Note: the PDK is modified. The flow below ran on IHP SG13G2 with a modified .lib file, in which the cells' delays, pin capacitances and power were randomly rescaled. The results are therefore not those of the original IHP SG13G2. The other PDK files (.lef, .gds, wire RC) are unchanged.

## src/rtl/life_support_monitor_pkg.sv

```systemverilog
// Shared definitions for the life-support supervisor and its neighbours.
// Latency: none (types and constants only).
// Backpressure: not applicable.
package ls_pkg;

    // Width of every monitored quantity coming out of the life-support stage.
    localparam int LS_N = 32;

    // Default grading thresholds and persistence window.
    localparam int unsigned O2_LOW_DEF     = 50;
    localparam int unsigned PWR_LOW_DEF    = 20;
    localparam int unsigned TEMP_HIGH_DEF  = 90;
    localparam int unsigned SHIELD_LOW_DEF = 10;
    localparam int unsigned HOLD_DEF       = 4;

    // Width of the saturating upward-transition counter.
    localparam int FAULT_W = 8;

    // Ship operating modes consumed by neighbouring blocks.
    localparam logic [3:0] MODE_DEFENCE = 4'b0100;
    localparam logic [3:0] MODE_STEALTH = 4'b1000;

    // Alarm level; the encoding is exported directly on the level output.
    typedef enum logic [1:0] {
        NOMINAL = 2'd0,
        CAUTION = 2'd1,
        WARNING = 2'd2,
        ABANDON = 2'd3
    } ls_level_e;

    // Level the ship condition is heading towards, from the number of raised flags.
    // ABANDON is never a target; only the fatal input reaches it.
    function automatic ls_level_e target_level(input logic [2:0] nflags);
        if (nflags == 3'd0) begin
            return NOMINAL;
        end else if (nflags == 3'd1) begin
            return CAUTION;
        end else begin
            return WARNING;
        end
    endfunction

endpackage

```

## src/rtl/life_support_monitor_if.sv

```systemverilog
// Bundle between the life-support stage / crew panel and the supervisor.
// Latency: none (wires only).
// Backpressure: none; every signal is sampled or driven every cycle.
interface life_support_monitor_if #(
    parameter int N = ls_pkg::LS_N
);
    // Registered quantities from the life-support stage.
    logic [N-1:0] outo2;
    logic [N-1:0] outpower;
    logic [N-1:0] outtemp;
    logic [N-1:0] outshield;
    logic         fatal;
    // Crew acknowledge.
    logic         ack;
    // Supervisor outputs.
    logic         o2sup;
    logic         chrg;
    logic [1:0]   level;
    logic         horn;
    logic         evac;
    logic [ls_pkg::FAULT_W-1:0] fault_cnt;

    // Life-support stage / crew side: drives the monitored values.
    modport master (
        output outo2, outpower, outtemp, outshield, fatal, ack,
        input  o2sup, chrg, level, horn, evac, fault_cnt
    );

    // Supervisor side.
    modport slave (
        input  outo2, outpower, outtemp, outshield, fatal, ack,
        output o2sup, chrg, level, horn, evac, fault_cnt
    );

endinterface

```

## src/rtl/life_support_monitor_hyst_flag.sv

```systemverilog
// Hysteresis request flag: sets below LOW, clears at or above 2*LOW, else holds.
// Latency: 1 clock from threshold crossing to flag change.
// Backpressure: none; input sampled every edge.
module hyst_flag #(
    parameter int         N   = 32,
    parameter logic [N-1:0] LOW = '0
) (
    input  logic         i_clk,
    input  logic         i_rst,
    input  logic [N-1:0] i_val,
    output logic         o_flag
);

    // Clear threshold is doubled in N+1 bits so a large LOW cannot wrap.
    localparam logic [N:0] HIGH = {LOW, 1'b0};

    logic w_below;
    logic w_at_or_above_high;
    logic r_flag;

    assign w_below            = (i_val < LOW);
    assign w_at_or_above_high = ({1'b0, i_val} >= HIGH);

    // Set has priority; between the two thresholds the flag keeps its value.
    always_ff @(posedge i_clk or posedge i_rst) begin
        if (i_rst) begin
            r_flag <= 1'b0;
        end else if (w_below) begin
            r_flag <= 1'b1;
        end else if (w_at_or_above_high) begin
            r_flag <= 1'b0;
        end
    end

    assign o_flag = r_flag;

endmodule

```

## src/rtl/life_support_monitor.sv

```systemverilog
// Grades ship condition into a debounced alarm level; drives horn/evac/faults and resupply requests.
// Latency: level moves after HOLD consecutive edges of a new target; fatal and thresholds act in 1 edge.
// Backpressure: none; inputs are sampled every edge and outputs are always valid.
module life_support_monitor
    import ls_pkg::*;
#(
    parameter int          N          = LS_N,
    parameter int unsigned O2_LOW     = O2_LOW_DEF,
    parameter int unsigned PWR_LOW    = PWR_LOW_DEF,
    parameter int unsigned TEMP_HIGH  = TEMP_HIGH_DEF,
    parameter int unsigned SHIELD_LOW = SHIELD_LOW_DEF,
    parameter int unsigned HOLD       = HOLD_DEF
) (
    input  logic clk,
    input  logic rst,
    life_support_monitor_if.slave bus
);

    // Counter is wide enough to hold the value HOLD itself.
    localparam int CW = $clog2(HOLD) + 1;

    localparam logic [N-1:0]  L_O2_LOW     = N'(O2_LOW);
    localparam logic [N-1:0]  L_PWR_LOW    = N'(PWR_LOW);
    localparam logic [N-1:0]  L_TEMP_HIGH  = N'(TEMP_HIGH);
    localparam logic [N-1:0]  L_SHIELD_LOW = N'(SHIELD_LOW);
    localparam logic [CW-1:0] L_HOLD       = CW'(HOLD);

    // Condition flags.
    logic      w_low_o2;
    logic      w_low_pwr;
    logic      w_hot;
    logic      w_weak;
    logic [2:0] w_nflags;
    ls_level_e w_target;

    // Alarm FSM and persistence tracking.
    ls_level_e     r_state;
    ls_level_e     w_next;
    logic [CW-1:0] r_cnt;
    logic [CW-1:0] w_cnt_next;
    logic [CW-1:0] w_cnt_inc;
    logic          r_dir_up;
    logic          w_dir_next;
    logic          w_want_up;
    logic          w_step_up;

    // Registered outputs.
    logic               r_horn;
    logic               r_evac;
    logic [FAULT_W-1:0] r_fault_cnt;

    // Resupply hysteresis flags.
    logic w_o2_req;
    logic w_pwr_req;

    assign w_low_o2  = (bus.outo2     <  L_O2_LOW);
    assign w_low_pwr = (bus.outpower  <  L_PWR_LOW);
    assign w_hot     = (bus.outtemp   >= L_TEMP_HIGH);
    assign w_weak    = (bus.outshield <  L_SHIELD_LOW);

    assign w_nflags = {2'b00, w_low_o2} + {2'b00, w_low_pwr}
                    + {2'b00, w_hot}    + {2'b00, w_weak};
    assign w_target = target_level(w_nflags);

    // Alarm state, persistence count and last requested direction.
    always_ff @(posedge clk or posedge rst) begin
        if (rst) begin
            r_state  <= NOMINAL;
            r_cnt    <= '0;
            r_dir_up <= 1'b1;
        end else begin
            r_state  <= w_next;
            r_cnt    <= w_cnt_next;
            r_dir_up <= w_dir_next;
        end
    end

    // Next level: fatal jumps straight to ABANDON, otherwise one step per full HOLD window.
    // A direction flip restarts the window, with the flipping edge counted as its first.
    always_comb begin
        w_next     = r_state;
        w_cnt_next = r_cnt;
        w_dir_next = r_dir_up;
        w_want_up  = 1'b0;
        w_cnt_inc  = '0;
        w_step_up  = 1'b0;

        if (r_state == ABANDON) begin
            w_cnt_next = '0;
        end else if (bus.fatal) begin
            w_next     = ABANDON;
            w_cnt_next = '0;
            w_step_up  = 1'b1;
        end else if (w_target == r_state) begin
            w_cnt_next = '0;
        end else begin
            w_want_up  = (w_target > r_state);
            w_cnt_inc  = (w_want_up == r_dir_up) ? (r_cnt + CW'(1)) : CW'(1);
            w_dir_next = w_want_up;
            if (w_cnt_inc >= L_HOLD) begin
                w_next     = w_want_up ? ls_level_e'(r_state + 2'd1)
                                       : ls_level_e'(r_state - 2'd1);
                w_cnt_next = '0;
                w_step_up  = w_want_up;
            end else begin
                w_cnt_next = w_cnt_inc;
            end
        end
    end

    // Horn latches on any escalation, acknowledge silences it except in ABANDON.
    always_ff @(posedge clk or posedge rst) begin
        if (rst) begin
            r_horn <= 1'b0;
        end else if (w_next == ABANDON) begin
            r_horn <= 1'b1;
        end else if (w_step_up) begin
            r_horn <= 1'b1;
        end else if (bus.ack) begin
            r_horn <= 1'b0;
        end
    end

    // Evacuate flag follows next-state so it rises together with level == ABANDON.
    always_ff @(posedge clk or posedge rst) begin
        if (rst) begin
            r_evac <= 1'b0;
        end else begin
            r_evac <= (w_next == ABANDON);
        end
    end

    // Saturating count of upward level transitions.
    always_ff @(posedge clk or posedge rst) begin
        if (rst) begin
            r_fault_cnt <= '0;
        end else if (w_step_up && (r_fault_cnt != {FAULT_W{1'b1}})) begin
            r_fault_cnt <= r_fault_cnt + FAULT_W'(1);
        end
    end

    hyst_flag #(
        .N   (N),
        .LOW (L_O2_LOW)
    ) u_o2_hyst (
        .i_clk  (clk),
        .i_rst  (rst),
        .i_val  (bus.outo2),
        .o_flag (w_o2_req)
    );

    hyst_flag #(
        .N   (N),
        .LOW (L_PWR_LOW)
    ) u_pwr_hyst (
        .i_clk  (clk),
        .i_rst  (rst),
        .i_val  (bus.outpower),
        .o_flag (w_pwr_req)
    );

    // Once abandoning, keep asking for everything regardless of levels.
    assign bus.o2sup     = w_o2_req  | (r_state == ABANDON);
    assign bus.chrg      = w_pwr_req | (r_state == ABANDON);
    assign bus.level     = r_state;
    assign bus.horn      = r_horn;
    assign bus.evac      = r_evac;
    assign bus.fault_cnt = r_fault_cnt;

endmodule
```

## src/flat_wrapper.sv

```systemverilog
// flat-port wrapper written by rule: the top's interface ports become plain ports
module life_support_monitor_flat import ls_pkg::*;
#(
    parameter int          N          = LS_N,
    parameter int unsigned O2_LOW     = O2_LOW_DEF,
    parameter int unsigned PWR_LOW    = PWR_LOW_DEF,
    parameter int unsigned TEMP_HIGH  = TEMP_HIGH_DEF,
    parameter int unsigned SHIELD_LOW = SHIELD_LOW_DEF,
    parameter int unsigned HOLD       = HOLD_DEF
)
  (clk, rst, bus_outo2, bus_outpower, bus_outtemp, bus_outshield, bus_fatal, bus_ack, bus_o2sup, bus_chrg, bus_level, bus_horn, bus_evac, bus_fault_cnt);
  life_support_monitor_if #(.N(N)) bus_i ();
  input  logic clk;
  input  logic rst;
  input wire logic [$bits(bus_i.outo2)-1:0] bus_outo2;
  input wire logic [$bits(bus_i.outpower)-1:0] bus_outpower;
  input wire logic [$bits(bus_i.outtemp)-1:0] bus_outtemp;
  input wire logic [$bits(bus_i.outshield)-1:0] bus_outshield;
  input wire logic [$bits(bus_i.fatal)-1:0] bus_fatal;
  input wire logic [$bits(bus_i.ack)-1:0] bus_ack;
  output wire logic [$bits(bus_i.o2sup)-1:0] bus_o2sup;
  output wire logic [$bits(bus_i.chrg)-1:0] bus_chrg;
  output wire logic [$bits(bus_i.level)-1:0] bus_level;
  output wire logic [$bits(bus_i.horn)-1:0] bus_horn;
  output wire logic [$bits(bus_i.evac)-1:0] bus_evac;
  output wire logic [$bits(bus_i.fault_cnt)-1:0] bus_fault_cnt;
  assign bus_i.outo2 = bus_outo2;
  assign bus_i.outpower = bus_outpower;
  assign bus_i.outtemp = bus_outtemp;
  assign bus_i.outshield = bus_outshield;
  assign bus_i.fatal = bus_fatal;
  assign bus_i.ack = bus_ack;
  assign bus_o2sup = bus_i.o2sup;
  assign bus_chrg = bus_i.chrg;
  assign bus_level = bus_i.level;
  assign bus_horn = bus_i.horn;
  assign bus_evac = bus_i.evac;
  assign bus_fault_cnt = bus_i.fault_cnt;
  life_support_monitor #(.N(N), .O2_LOW(O2_LOW), .PWR_LOW(PWR_LOW), .TEMP_HIGH(TEMP_HIGH), .SHIELD_LOW(SHIELD_LOW), .HOLD(HOLD)) u_core (.clk(clk), .rst(rst), .bus(bus_i));
endmodule
```

## config.mk

```make
export PLATFORM = ihp-sg13g2
export DESIGN_NAME = life_support_monitor_flat
export DESIGN_NICKNAME = d
export VERILOG_FILES = /design/src/rtl/life_support_monitor_pkg.sv /design/src/rtl/life_support_monitor_if.sv /design/src/rtl/life_support_monitor_hyst_flag.sv /design/src/rtl/life_support_monitor.sv /design/src/flat_wrapper.sv
export SDC_FILE = /design/constraint.sdc
export NUM_CORES = 1
export LEC_CHECK = 0
export ABC_AREA = 1
export ABC_CLOCK_PERIOD_IN_PS = 1900
export BUFFER_PORTS_ARGS = -buffer_cell sg13g2_buf_2
export CORE_MARGIN = 24
export CORE_UTILIZATION = 25
export CTS_BUF_LIST = sg13g2_buf_16
export CTS_CLUSTER_DIAMETER = 80
export DETAILED_ROUTE_END_ITERATION = 12
export GPL_TIMING_DRIVEN = 0
export LIB_FILES = /design/modified/sg13g2_stdcell_typ_1p20V_25C.lib
export SLEW_MARGIN = 5
export SYNTH_ARGS = -nofsm -noshare
export SYNTH_HDL_FRONTEND = slang
export SYNTH_HIERARCHICAL = 1
export SYNTH_SLANG_ARGS = --single-unit
```

## constraint.sdc

```tcl
create_clock -name clk -period 1.9 [get_ports clk]
set_input_delay 0.095 -clock clk [delete_from_list [all_inputs] [get_ports clk]]
set_output_delay 0.095 -clock clk [all_outputs]
set_load 0.005 [all_outputs]
```

## ihp-sg13g2_excerpts/config.mk

```make
# Some lines of ihp-sg13g2/config.mk
# The design's config.mk overrides what is set with ?=.
export DONT_USE_CELLS += \
sg13g2_lgcp_1 \
sg13g2_sighold \
sg13g2_slgcp_1 \
sg13g2_dfrbp_2
export CORE_MARGIN ?= 17.5
export PLACE_DENSITY ?= 0.65
export MIN_ROUTING_LAYER    ?= Metal2
export MAX_ROUTING_LAYER    ?= Metal5
```

## ihp-sg13g2_excerpts/tech.lef

```lef
# Some lines of ihp-sg13g2/lef/sg13g2_tech.lef
LAYER Metal2
  TYPE ROUTING ;
  DIRECTION VERTICAL ;
  PITCH 0.48 ;
  WIDTH 0.20 ;
END Metal2
LAYER Metal3
  TYPE ROUTING ;
  DIRECTION HORIZONTAL ;
  PITCH 0.42 ;
  WIDTH 0.20 ;
END Metal3
LAYER Metal4
  TYPE ROUTING ;
  DIRECTION VERTICAL ;
  PITCH 0.48 ;
  WIDTH 0.20 ;
END Metal4
LAYER Metal5
  TYPE ROUTING ;
  DIRECTION HORIZONTAL ;
  PITCH 0.42 ;
  WIDTH 0.20 ;
END Metal5
# Some lines of ihp-sg13g2/lef/sg13g2_stdcell.lef
SITE CoreSite
  CLASS CORE ;
  SIZE 0.48 BY 3.78 ;
END CoreSite
```

## ihp-sg13g2_excerpts/setRC.tcl

```tcl
# Some lines of ihp-sg13g2/setRC.tcl
# kohm/um and pF/um, for estimates until the routed wires are extracted.
set_layer_rc -layer Metal2 -resistance 2.53519E-03 -capacitance 1.69121E-04
set_layer_rc -layer Metal3 -resistance 1.54329E-03 -capacitance 1.82832E-04
set_layer_rc -layer Metal4 -resistance 6.31424E-04 -capacitance 1.66454E-04
set_layer_rc -layer Metal5 -resistance 6.84051E-04 -capacitance 8.57431E-05
set_wire_rc -signal -resistance 2.07259E-03 -capacitance 1.73072E-04
set_wire_rc -clock -resistance 2.48603E-03 -capacitance 1.44812E-04
```

## ihp-sg13g2_excerpts/modified/cells.lib

```liberty
/* Modified .lib (not the original IHP SG13G2 values) */
/* An excerpt, not the whole library; the values are the modified ones that the flow read. It holds,
   for a selection of cell families, the type with the most instances after synthesis. It also
   covers part of the worst setup path after synthesis. Delay tables are given for some arcs of that
   path, cut to the rows and columns near its slews and loads. The other tables are samples, cut to
   their first index points. Other cells, attributes and tables are omitted. */
/* /design/modified/sg13g2_stdcell_typ_1p20V_25C.lib (modified) */
library (sg13g2_stdcell_typ_1p20V_25C) {
  delay_model : table_lookup;
  capacitive_load_unit (1,pf);
  leakage_power_unit : "1pW";
  time_unit : "1ns";
  voltage_unit : "1V";
  nom_voltage : 1.2;
  power_lut_template (POWER_7x7ds1) {
    variable_1 : input_transition_time;
    variable_2 : total_output_net_capacitance;
  }
  lu_table_template (TIMING_DELAY_7x7ds1) {
    variable_1 : input_net_transition;
    variable_2 : total_output_net_capacitance;
  }
  power_lut_template (passive_POWER_7x1ds1) {
    variable_1 : input_transition_time;
  }
  cell (sg13g2_a21oi_1) {
    area : 9.072;
    cell_leakage_power : 186.598;
    pin (Y) {
      direction : "output";
      function : "!((A1*A2)+B1)";
    }
    pin (A1) {
      direction : "input";
      capacitance : 0.00235086;
    }
    pin (A2) {
      direction : "input";
      capacitance : 0.0023786;
    }
    pin (B1) {
      direction : "input";
      capacitance : 0.00224507;
    }
  }
  cell (sg13g2_a21oi_2) {
    area : 14.5152;
    pin (Y) {
      direction : "output";
      function : "!((A1*A2)+B1)";
      timing () {
        related_pin : "A2";
        timing_sense : negative_unate;
        timing_type : combinational;
        cell_rise (TIMING_DELAY_7x7ds1) {
          index_1 ("0.0186, 0.0966, 0.174");
          index_2 ("0.001, 0.0468");
          values ( \
            "0.0469158, 0.170865", \
            "0.0722647, 0.201348", \
            "0.0869723, 0.226956" \
          );
        }
      }
    }
    pin (A1) {
      direction : "input";
      capacitance : 0.00453417;
    }
    pin (A2) {
      direction : "input";
      capacitance : 0.00474262;
    }
    pin (B1) {
      direction : "input";
      capacitance : 0.00439929;
    }
  }
  cell (sg13g2_and3_1) {
    area : 12.7008;
    cell_leakage_power : 319.723;
    pin (X) {
      direction : "output";
      function : "(A*B*C)";
      timing () {
        related_pin : "A";
        timing_sense : positive_unate;
        timing_type : combinational;
        cell_rise (TIMING_DELAY_7x7ds1) {
          index_1 ("0.0186, 0.0966, 0.174");
          index_2 ("0.001, 0.0234, 0.039");
          values ( \
            "0.104284, 0.191989, 0.242986", \
            "0.141172, 0.229469, 0.2808", \
            "0.168025, 0.258102, 0.309459" \
          );
        }
      }
    }
    pin (A) {
      direction : "input";
      capacitance : 0.00261179;
    }
    pin (B) {
      direction : "input";
      capacitance : 0.00258984;
    }
    pin (C) {
      direction : "input";
      capacitance : 0.00259815;
    }
  }
  cell (sg13g2_buf_4) {
    area : 14.5152;
    cell_leakage_power : 502.657;
    pin (X) {
      direction : "output";
      function : "A";
      timing () {
        related_pin : "A";
        timing_sense : positive_unate;
        timing_type : combinational;
        cell_fall (TIMING_DELAY_7x7ds1) {
          index_1 ("0.0186, 0.0966, 0.174");
          index_2 ("0.001, 0.0936, 0.156");
          values ( \
            "0.0537024, 0.108916, 0.139371", \
            "0.0858668, 0.141947, 0.172537", \
            "0.107091, 0.164966, 0.195529" \
          );
        }
      }
    }
    pin (A) {
      direction : "input";
      capacitance : 0.00388726;
    }
  }
  cell (sg13g2_dfrbpq_1) {
    area : 48.9888;
    cell_leakage_power : 1169.08;
    pin (Q) {
      direction : "output";
      function : "IQ";
      timing () {
        related_pin : "CLK";
        timing_sense : non_unate;
        timing_type : rising_edge;
        cell_rise (TIMING_DELAY_7x7ds1) {
          index_1 ("0.0186, 0.0966");
          index_2 ("0.001, 0.0234, 0.039");
          values ( \
            "0.143807, 0.203832, 0.243682", \
            "0.178372, 0.238926, 0.278883" \
          );
        }
      }
    }
    pin (CLK) {
      direction : "input";
      capacitance : 0.00290816;
      internal_power () {
        rise_power (passive_POWER_7x1ds1) {
          index_1 ("0.0186, 0.0966, 0.174");
          values ( \
            "0.0140294, 0.0135388, 0.0135724" \
          );
        }
      }
    }
    pin (D) {
      direction : "input";
      capacitance : 0.0014906;
    }
    pin (RESET_B) {
      direction : "input";
      capacitance : 0.00534099;
    }
    ff (IQ,IQN) {
      clear : "RESET_B'";
      clocked_on : "CLK";
      next_state : "D";
    }
  }
  cell (sg13g2_inv_1) {
    area : 5.4432;
    cell_leakage_power : 111.516;
    pin (Y) {
      direction : "output";
      function : "!(A)";
      timing () {
        related_pin : "A";
        timing_sense : negative_unate;
        timing_type : combinational;
        cell_fall (TIMING_DELAY_7x7ds1) {
          index_1 ("0.0186, 0.0966");
          index_2 ("0.001, 0.0234");
          values ( \
            "0.0214745, 0.0779201", \
            "0.0428589, 0.127278" \
          );
        }
      }
    }
    pin (A) {
      direction : "input";
      capacitance : 0.00197854;
    }
  }
  cell (sg13g2_nand2_1) {
    area : 7.2576;
    cell_leakage_power : 98.3072;
    pin (Y) {
      direction : "output";
      function : "!(A*B)";
      timing () {
        related_pin : "A";
        timing_sense : negative_unate;
        timing_type : combinational;
        cell_fall (TIMING_DELAY_7x7ds1) {
          index_1 ("0.0186, 0.0966");
          index_2 ("0.001, 0.0234");
          values ( \
            "0.0271344, 0.111728", \
            "0.0476381, 0.149039" \
          );
        }
      }
      internal_power () {
        related_pin : "B";
        rise_power (POWER_7x7ds1) {
          index_1 ("0.0186, 0.0966, 0.174");
          index_2 ("0.001, 0.0234");
          values ( \
            "0.00178388, 0.0019188", \
            "0.00164437, 0.00179431", \
            "0.00175076, 0.00173792" \
          );
        }
      }
    }
    pin (A) {
      direction : "input";
      capacitance : 0.00305909;
    }
    pin (B) {
      direction : "input";
      capacitance : 0.00315681;
    }
  }
  cell (sg13g2_nor2_1) {
    area : 7.2576;
    cell_leakage_power : 118.581;
    pin (Y) {
      direction : "output";
      function : "!(A+B)";
      timing () {
        related_pin : "A";
        timing_sense : negative_unate;
        timing_type : combinational;
        cell_rise (TIMING_DELAY_7x7ds1) {
          index_1 ("0.0186, 0.0966, 0.174");
          index_2 ("0.001, 0.0234");
          values ( \
            "0.0448843, 0.185021", \
            "0.0702033, 0.218323", \
            "0.0839608, 0.24738" \
          );
        }
      }
      internal_power () {
        related_pin : "B";
        rise_power (POWER_7x7ds1) {
          index_1 ("0.0186, 0.0966, 0.174");
          index_2 ("0.001, 0.0234, 0.039");
          values ( \
            "0.00173909, 0.00206437, 0.00206633", \
            "0.00167415, 0.00186717, 0.00189482", \
            "0.00179412, 0.00184995, 0.00186477" \
          );
        }
      }
    }
    pin (A) {
      direction : "input";
      capacitance : 0.00270621;
    }
    pin (B) {
      direction : "input";
      capacitance : 0.00259796;
    }
  }
  cell (sg13g2_o21ai_1) {
    area : 9.072;
    cell_leakage_power : 173.497;
    pin (Y) {
      direction : "output";
      function : "!((A1+A2)*B1)";
      timing () {
        related_pin : "A1";
        timing_sense : negative_unate;
        timing_type : combinational;
        cell_rise (TIMING_DELAY_7x7ds1) {
          index_1 ("0.0186, 0.0966");
          index_2 ("0.001, 0.0234");
          values ( \
            "0.0561469, 0.187847", \
            "0.0800926, 0.215067" \
          );
        }
      }
    }
    pin (A1) {
      direction : "input";
      capacitance : 0.0028321;
    }
    pin (A2) {
      direction : "input";
      capacitance : 0.0028061;
    }
    pin (B1) {
      direction : "input";
      capacitance : 0.00269609;
    }
  }
  cell (sg13g2_or2_1) {
    area : 9.072;
    cell_leakage_power : 202.215;
    pin (X) {
      direction : "output";
      function : "(A+B)";
      timing () {
        related_pin : "A";
        timing_sense : positive_unate;
        timing_type : combinational;
        cell_rise (TIMING_DELAY_7x7ds1) {
          index_1 ("0.0186, 0.0966, 0.174");
          index_2 ("0.001, 0.0234");
          values ( \
            "0.0749677, 0.162714", \
            "0.124395, 0.212837", \
            "0.156271, 0.245869" \
          );
        }
      }
    }
    pin (A) {
      direction : "input";
      capacitance : 0.00214781;
    }
    pin (B) {
      direction : "input";
      capacitance : 0.00199849;
    }
  }
  cell (sg13g2_xor2_1) {
    area : 14.5152;
    cell_leakage_power : 279.074;
    pin (X) {
      direction : "output";
      function : "(A^B)";
      timing () {
        related_pin : "A";
        timing_sense : non_unate;
        timing_type : combinational;
        cell_rise (TIMING_DELAY_7x7ds1) {
          index_1 ("0.0186, 0.0966, 0.174");
          index_2 ("0.001, 0.0234, 0.039");
          values ( \
            "0.0651861, 0.21164, 0.311947", \
            "0.096947, 0.248381, 0.349014", \
            "0.116384, 0.279309, 0.380784" \
          );
        }
      }
    }
    pin (A) {
      direction : "input";
      capacitance : 0.00511329;
    }
    pin (B) {
      direction : "input";
      capacitance : 0.00457069;
    }
  }
}
```

# results with the modified .lib
== Yosys cells after proc, flatten, opt, wreduce, memory -nomap -nowiden ==
Cells that the tools add are included.

* Register bits after elaboration: 18
* Bits of input ports: 132
* Output and inout bits: 14
* Logic and storage cells: 63

* Add/sub/neg operators: 7
* Order comparisons: 8
* Equal/unequal tests: 6
* Mux-type cells: 23
* Bitwise logic cells: 5
* Reduce and logical (&&, ||, !) cells: 6

{| class="wikitable"
|+ Operators with widths
! operator !! count
|-
| 32-bit by 7-bit >= comparator with 1-bit output, second input constant || 2
|-
| 32-bit by 6-bit >= comparator with 1-bit output, second input constant || 1
|-
| 32-bit by 4-bit < comparator with 1-bit output, second input constant || 1
|-
| 32-bit by 5-bit < comparator with 1-bit output, second input constant || 1
|-
| 32-bit by 6-bit < comparator with 1-bit output, second input constant || 1
|-
| 3-bit two-way mux || 5
|-
| 2-bit two-way mux || 7
|-
| 1-bit two-way mux || 11
|-
| 8-bit by 1-bit adder with 8-bit output, second input constant || 1
|-
| 8-bit inequality test, second input constant || 1
|-
| 3-bit by 1-bit adder with 3-bit output || 2
|-
| 2-bit equality test, second input constant || 2
|-
| 2-bit nonzero test || 2
|-
| 3-bit by 1-bit adder with 3-bit output, second input constant || 1
|-
| 3-bit by 1-bit equality test with 1-bit output, second input constant || 1
|-
| 3-bit >= comparator, second input constant || 1
|-
| 3-bit zero test || 1
|-
| 1-bit inverter || 3
|-
| 3-bit AND reduction || 1
|-
| 3-bit nonzero test || 1
|-
| 1-bit by 1-bit adder with 2-bit output || 1
|-
| 2-bit by 1-bit adder with 2-bit output, second input constant || 1
|-
| 2-bit equality test || 1
|-
| 2-bit > comparator || 1
|-
| other kinds (4) || 5
|}

== Depth between registers and ports, before layout ==
* Depth in word-level cells: 17
* Mapped depth: 19
* Depth with buffers taken out: 19

== Modules after synthesis ==
Netlist, hierarchy kept.

{| class="wikitable"
|+ Modules (own cells, without submodules)
! module !! instances !! cells an instance !! area each (sq um) !! seq. area each (sq um)
|-
| life_support_monitor || 1 || 205 || 2385.9 || 734.8
|-
| hyst_flag (u_core.u_o2_hyst) || 1 || 41 || 404.6 || 49.0
|-
| hyst_flag (u_core.u_pwr_hyst) || 1 || 34 || 350.2 || 49.0
|}

== Least setup slack after synthesis ==
Ideal clock, no wire load.

* Kind: input to register
* Start point: input bus_outpower[12]
* End point: register u_core.r_fault_cnt[4] (netlist: u_core/bus.fault_cnt[4])
* Setup time: 0.115 ns
* Arrival time: 1.151 ns
* Required time: 1.785 ns
* Path slack: 0.635 ns
* Cell stages on the path: 18
* Path buffers: 1
* Path through: nor2_2 > nand2b_1 > nor2_1 > nand2_1 > nor2_2 > inv_1 > nand2_2 > nand2_1 > nand2b_2 > nand2_1 > nand2_2 > nand2_2 > a21oi_2 > nand3_1 > nand2_2 > nand3_1 > buf_4 > o21ai_1

* Cells in the longest elaborated chain, start to end: 16
* Elaborated cells between the ends (all ways): 18
* Those cells by class: 3 x add/sub; 3 x order compare; 3 x eq/ne; 7 x mux; 2 x reduce/logical

{| class="wikitable"
|+ Ends and longest elaborated chain
! what !! RTL line !! RTL
|-
| start, declared || flat_wrapper.sv:16 || <nowiki>input wire logic [$bits(bus_i.outpower)-1:0] bus_outpower;</nowiki>
|-
| 32-bit by 5-bit < comparator with 1-bit output * || life_support_monitor.sv:57 || <nowiki>assign w_low_pwr = (bus.outpower < L_PWR_LOW);</nowiki>
|-
| 1-bit by 1-bit adder with 2-bit output * || life_support_monitor.sv:61 || <nowiki>assign w_nflags = {2'b00, w_low_o2} + {2'b00, w_low_pwr}</nowiki>
|-
| 3-bit by 1-bit adder with 3-bit output * (2 in series) || life_support_monitor.sv:62 || <nowiki>+ {2'b00, w_hot} + {2'b00, w_weak};</nowiki>
|-
| 3-bit by 1-bit equality test with 1-bit output || life_support_monitor_pkg.sv:36 || <nowiki>end else if (nflags == 3'd1) begin</nowiki>
|-
| 2-bit two-way mux || life_support_monitor_pkg.sv:36 ||
|-
| 2-bit two-way mux * || life_support_monitor_pkg.sv:34 || <nowiki>if (nflags == 3'd0) begin</nowiki>
|-
| 2-bit > comparator || life_support_monitor.sv:97 || <nowiki>w_want_up = (w_target > r_state);</nowiki>
|-
| 1-bit equality test || life_support_monitor.sv:98 || <nowiki>w_cnt_inc = (w_want_up == r_dir_up) ? (r_cnt + CW'(1)) : CW'(1);</nowiki>
|-
| 3-bit two-way mux || life_support_monitor.sv:98 ||
|-
| 3-bit >= comparator || life_support_monitor.sv:100 || <nowiki>if (w_cnt_inc >= L_HOLD) begin</nowiki>
|-
| 1-bit two-way mux || life_support_monitor.sv:100 ||
|-
| 1-bit two-way mux * || life_support_monitor.sv:94 || <nowiki>end else if (w_target == r_state) begin</nowiki>
|-
| 1-bit two-way mux * || life_support_monitor.sv:90 || <nowiki>end else if (bus.fatal) begin</nowiki>
|-
| 1-bit two-way mux * || life_support_monitor.sv:88 || <nowiki>if (r_state == ABANDON) begin</nowiki>
|-
| 1-bit logical AND * || life_support_monitor.sv:137 || <nowiki>end else if (w_step_up && (r_fault_cnt != {FAULT_W{1'b1}})) begin</nowiki>
|-
| end signal, assigned || life_support_monitor.sv:138 || <nowiki>r_fault_cnt <= r_fault_cnt + FAULT_W'(1);</nowiki>
|-
| end, declared || life_support_monitor.sv:50 || <nowiki>logic [FAULT_W-1:0] r_fault_cnt;</nowiki>
|}

Mark *: on every way between the ends. The rest lies on a longest branch, timed or not.
A chain may end at the register's enable or synchronous reset.

== Final worst setup path ==
* Start point: input bus_outpower[25]
* End point: register u_core.r_fault_cnt[4] (netlist: u_core/bus.fault_cnt[4])

Same word-level chain as after synthesis.

== Use of the excerpt's cells after synthesis ==
{| class="wikitable"
|+ Cells by type
! library cell !! count !! area (sq um)
|-
| nand2_1 || 49 || 355.6
|-
| nor2_1 || 48 || 348.4
|-
| inv_1 || 25 || 136.1
|-
| dfrbpq_1 || 17 || 832.8
|-
| o21ai_1 || 13 || 117.9
|-
| a21oi_1 || 12 || 108.9
|-
| xor2_1 || 4 || 58.1
|-
| a21oi_2 || 1 || 14.5
|-
| buf_4 || 1 || 14.5
|-
| and3_1 || 1 || 12.7
|-
| or2_1 || 1 || 9.1
|-
| other types (15) || 108 || 1132.2
|-
| total || 280 || 3140.7
|}

== Worst setup path after synthesis, arc by arc ==
Ideal clock, no wire load.

* Kind: input to register
* Arrival at the input port: 0.0950 ns

{| class="wikitable"
|+ Arc by arc
! library cell !! arc !! transitions !! input transition (ns) !! fanout !! load capacitance (pF) !! arc delay (ns) !! arrival at the output (ns)
|-
| nor2_2 || A to Y || fall to rise || 0.0000 || 1 || 0.0033 || 0.0434 || 0.1384
|-
| nand2b_1 || B to Y || rise to fall || 0.0316 || 1 || 0.0027 || 0.0443 || 0.1827
|-
| nor2_1 || A to Y || fall to rise || 0.0292 || 1 || 0.0033 || 0.0627 || 0.2454
|-
| nand2_1 || B to Y || rise to fall || 0.0511 || 1 || 0.0052 || 0.0574 || 0.3028
|-
| nor2_2 || A to Y || fall to rise || 0.0424 || 3 || 0.0072 || 0.0702 || 0.3730
|-
| inv_1 || A to Y || rise to fall || 0.0549 || 1 || 0.0058 || 0.0463 || 0.4194
|-
| nand2_2 || B to Y || fall to rise || 0.0335 || 3 || 0.0085 || 0.0366 || 0.4559
|-
| nand2_1 || A to Y || rise to fall || 0.0300 || 1 || 0.0058 || 0.0490 || 0.5049
|-
| nand2b_2 || B to Y || fall to rise || 0.0491 || 2 || 0.0062 || 0.0324 || 0.5374
|-
| nand2_1 || A to Y || rise to fall || 0.0283 || 2 || 0.0082 || 0.0576 || 0.5949
|-
| nand2_2 || A to Y || fall to rise || 0.0543 || 2 || 0.0084 || 0.0372 || 0.6321
|-
| nand2_2 || A to Y || rise to fall || 0.0304 || 2 || 0.0077 || 0.0415 || 0.6736
|-
| a21oi_2 || A2 to Y || fall to rise || 0.0372 || 2 || 0.0058 || 0.0660 || 0.7396
|-
| nand3_1 || A to Y || rise to fall || 0.0522 || 3 || 0.0118 || 0.1110 || 0.8506
|-
| nand2_2 || A to Y || fall to rise || 0.1111 || 3 || 0.0093 || 0.0520 || 0.9026
|-
| nand3_1 || A to Y || rise to fall || 0.0415 || 2 || 0.0082 || 0.0868 || 0.9894
|-
| buf_4 || A to X || fall to fall || 0.0851 || 10 || 0.0288 || 0.0980 || 1.0874
|-
| o21ai_1 || A1 to Y || fall to rise || 0.0331 || 1 || 0.0015 || 0.0634 || 1.1508
|}

* Arrival time: 1.1508 ns
* Required time: 1.7854 ns
* Path slack: 0.6345 ns

# results with the modified .lib
==> metrics <==
Post-Syn Instances=280; # hold bufs at CTS=0; clock-pin transition on the worst setup and hold timing paths=0.02 ns; Post-Synthesis Cell Area=0.00314 sq mm; TritonCTS Buffers=5; Worst-Skew Late Latency=0.11 ns; Final Core Density=38.2%; Post-route DRC=0; largest net degree at the start of global routing=9; Pwr Density=295 mW/mm^2; Initial Utilization=25.6%; post-cts resize count=0; commonest non-fill, non-tap cell in the layout=buf_2; register area share after synthesis=26.5%; HPWL Detailed=9410 um; root buf cell=buf_16; gr ovfl total=0; Core Area=0.0123 sq mm; tap cell count=0; PortBufs=140; non-filler instance count after layout=431; total chip power=1380 uW; CP Buf/Inv Count=4; Worst path max stage delay=0.14 ns; Area Growth Syn to Fin=49.0%; global-route wire length before repair=14900 um; vias=2111; CP Data Required Time=1.90 ns; CP Launch Type=primary input; critical-path cell list=buf_2 > nor2_1 > nand2_1 > nor2_1 > nand2_1 > nor2_2 > inv_1 > nand2_2 > nand2_1 > nand2b_2 > nand2_1 > nand2_2 > nand2_2 > a21oi_2 > nand3_1 > nand2_2 > nand3_1 > buf_4 > buf_1 > o21ai_1; share of layout cells above drive strength 1=48.7%; skew final=0.00125 ns; hold path startpoint=bus_fatal; initial antenna violation count=0; Avg Cell Area, Syn=11.2 sq um; Yosys reg bits=17; Yosys cell types=26; commonest non-fill, non-tap cells in the layout=140 x buf_2, 49 x nand2_1, 48 x nor2_1, 39 x nor2_2, 25 x inv_1; RD Place Congestion=0.553; Slew HR=92.4%; DRT antenna net count=0; RSZ-0062 raised after global routing=false; YS warnings=6; min-delay worst type=primary input to flip-flop; worst path arrival time=1.54 ns; die span in y=160 um; drt pass-1 iters=4; vias in the first global route=2245; final WL=10200 um; CTS tree=done; Post-Syn Nets=412; Hold Vio Cnt, Final=0; Horiz. Die Dim=160 um; total negative setup slack=0 ns; num ports=146; Most used DFF post-synth=dfrbpq_1; All-Layer GR Usage=5.23%; R2R Path Start=u_core/bus.fault_cnt[0]; crit share post-route=81.0%; H-tree depth=2; fin worst setup slack=0.360 ns; Slew @ Worst Pin=0.192 ns; n_diodes=0; Crit. Startpoint=bus_outpower[25]; DR iter-0 viols=105; max cap viols=0; vias per cell=4.90; CP Max Fanout=8; pre-CTS setup slack=0.230 ns; Die ar.=0.0256 sq mm; clk sink count=17; Slew Viols, Final=0; mean routed wirelength per cell=23.7 um; peak supply drop=3.28 mV; post-CTS setup repair buffer count=0; max-fanout violation count=0; placed cells=423; outcome=finished clean; Leak=0.682 uW; Setup-failing EPs final=0; Top delay family on crit path=simple AND/OR/NAND/NOR gates; Setup CP Type=primary input to flip-flop; clock buffer depth=2; Max Freq=649 MHz; Tmin final=1.54 ns; CP max stage cell=nand3_1; Final nets=562; num rows=29; crit end category=flip-flop
-- cell usage after synthesis (4+ instances only) --
cell,instances,share of area (%)
nand2_1,49,11
nor2_2,39,14
xor2_1,4,1.8
nor4_1,6,2.1
dfrbpq_1,17,27
nor2_1,48,11
nand3_1,14,4.0
nand2b_1,13,3.8
nand4_1,5,1.7
nand2_2,12,4.2
o21ai_1,13,3.8
nor2b_1,4,1.2
a21oi_1,12,3.5
inv_1,25,4.3
-- path summary, 6_finish.rpt --
path                       slack (ns)  cells past startpoint                       end
hold / removal                   0.16                      3       u_core/bus.level[0]
hold reg to reg                  0.25                      1           u_core/r_cnt[0]
setup / recovery                 0.36                     20   u_core/bus.fault_cnt[4]
setup reg to reg                 0.56                     11   u_core/bus.fault_cnt[5]
max in group asynchronous        1.28                      4   u_core/bus.fault_cnt[0]
min in group asynchronous        0.18                      2  u_core/u_pwr_hyst/o_flag
-- final cells by class --
type / instances / area [sq um]
Fill cell: 834 / 7580
Multi-Input combinational cell: 232 / 2110
Timing Repair Buffer: 143 / 1290
Sequential cell: 17 / 833
Clock buffer: 5 / 227
Inverter: 30 / 183
Clock inverter: 3 / 21.8
Buffer: 1 / 14.5
-- power by group --
part | switching (uW) | internal (uW) | total (uW)
clock | 133 | 461 | 594
combinational | 68.7 | 108 | 176
sequential | 3.64 | 606 | 610
total | 205 | 1170 | 1380
-- sequential cells by signal (all words and copies together) (netlist names) --
signal	flops
u_core/bus.fault_cnt	8
u_core/bus.level	2
u_core/r_cnt	2
u_core/bus.evac	1
u_core/bus.horn	1
u_core/r_dir_up	1
u_core/u_o2_hyst/o_flag	1
u_core/u_pwr_hyst/o_flag	1
-- worst min-delay path, cell delays in order --
cell     delay [ns]
buf_2          0.05
o21ai_1        0.04
o21ai_1        0.03
-- routing by layer --
metal   global-route usage [%]  wire (um)  part of all wire, %
Metal4                       0        161                  1.6
Metal5                       0          0                    0
Metal3                    7.66       4050                   40
Metal2                    14.0       6000                   59
-- logic make-up after synthesis --
kind of cell	synth area share (%)
buffers and inverters	6.30
AND/OR/NAND/NOR	56.7
AO/OA/AOI/OAI	7.68
XOR/XNOR	2.77
flip-flops	26.5
-- per-stage QoR --
stage	instance area [sq um]	hold WS, ns
floorplan	3140	0.208
global placement	4410	0.248
detailed placement	4430	0.254
CTS	4680	0.150
global route	4680	0.153
finish	4680	0.156
Power figures use the tool's default switching activity.
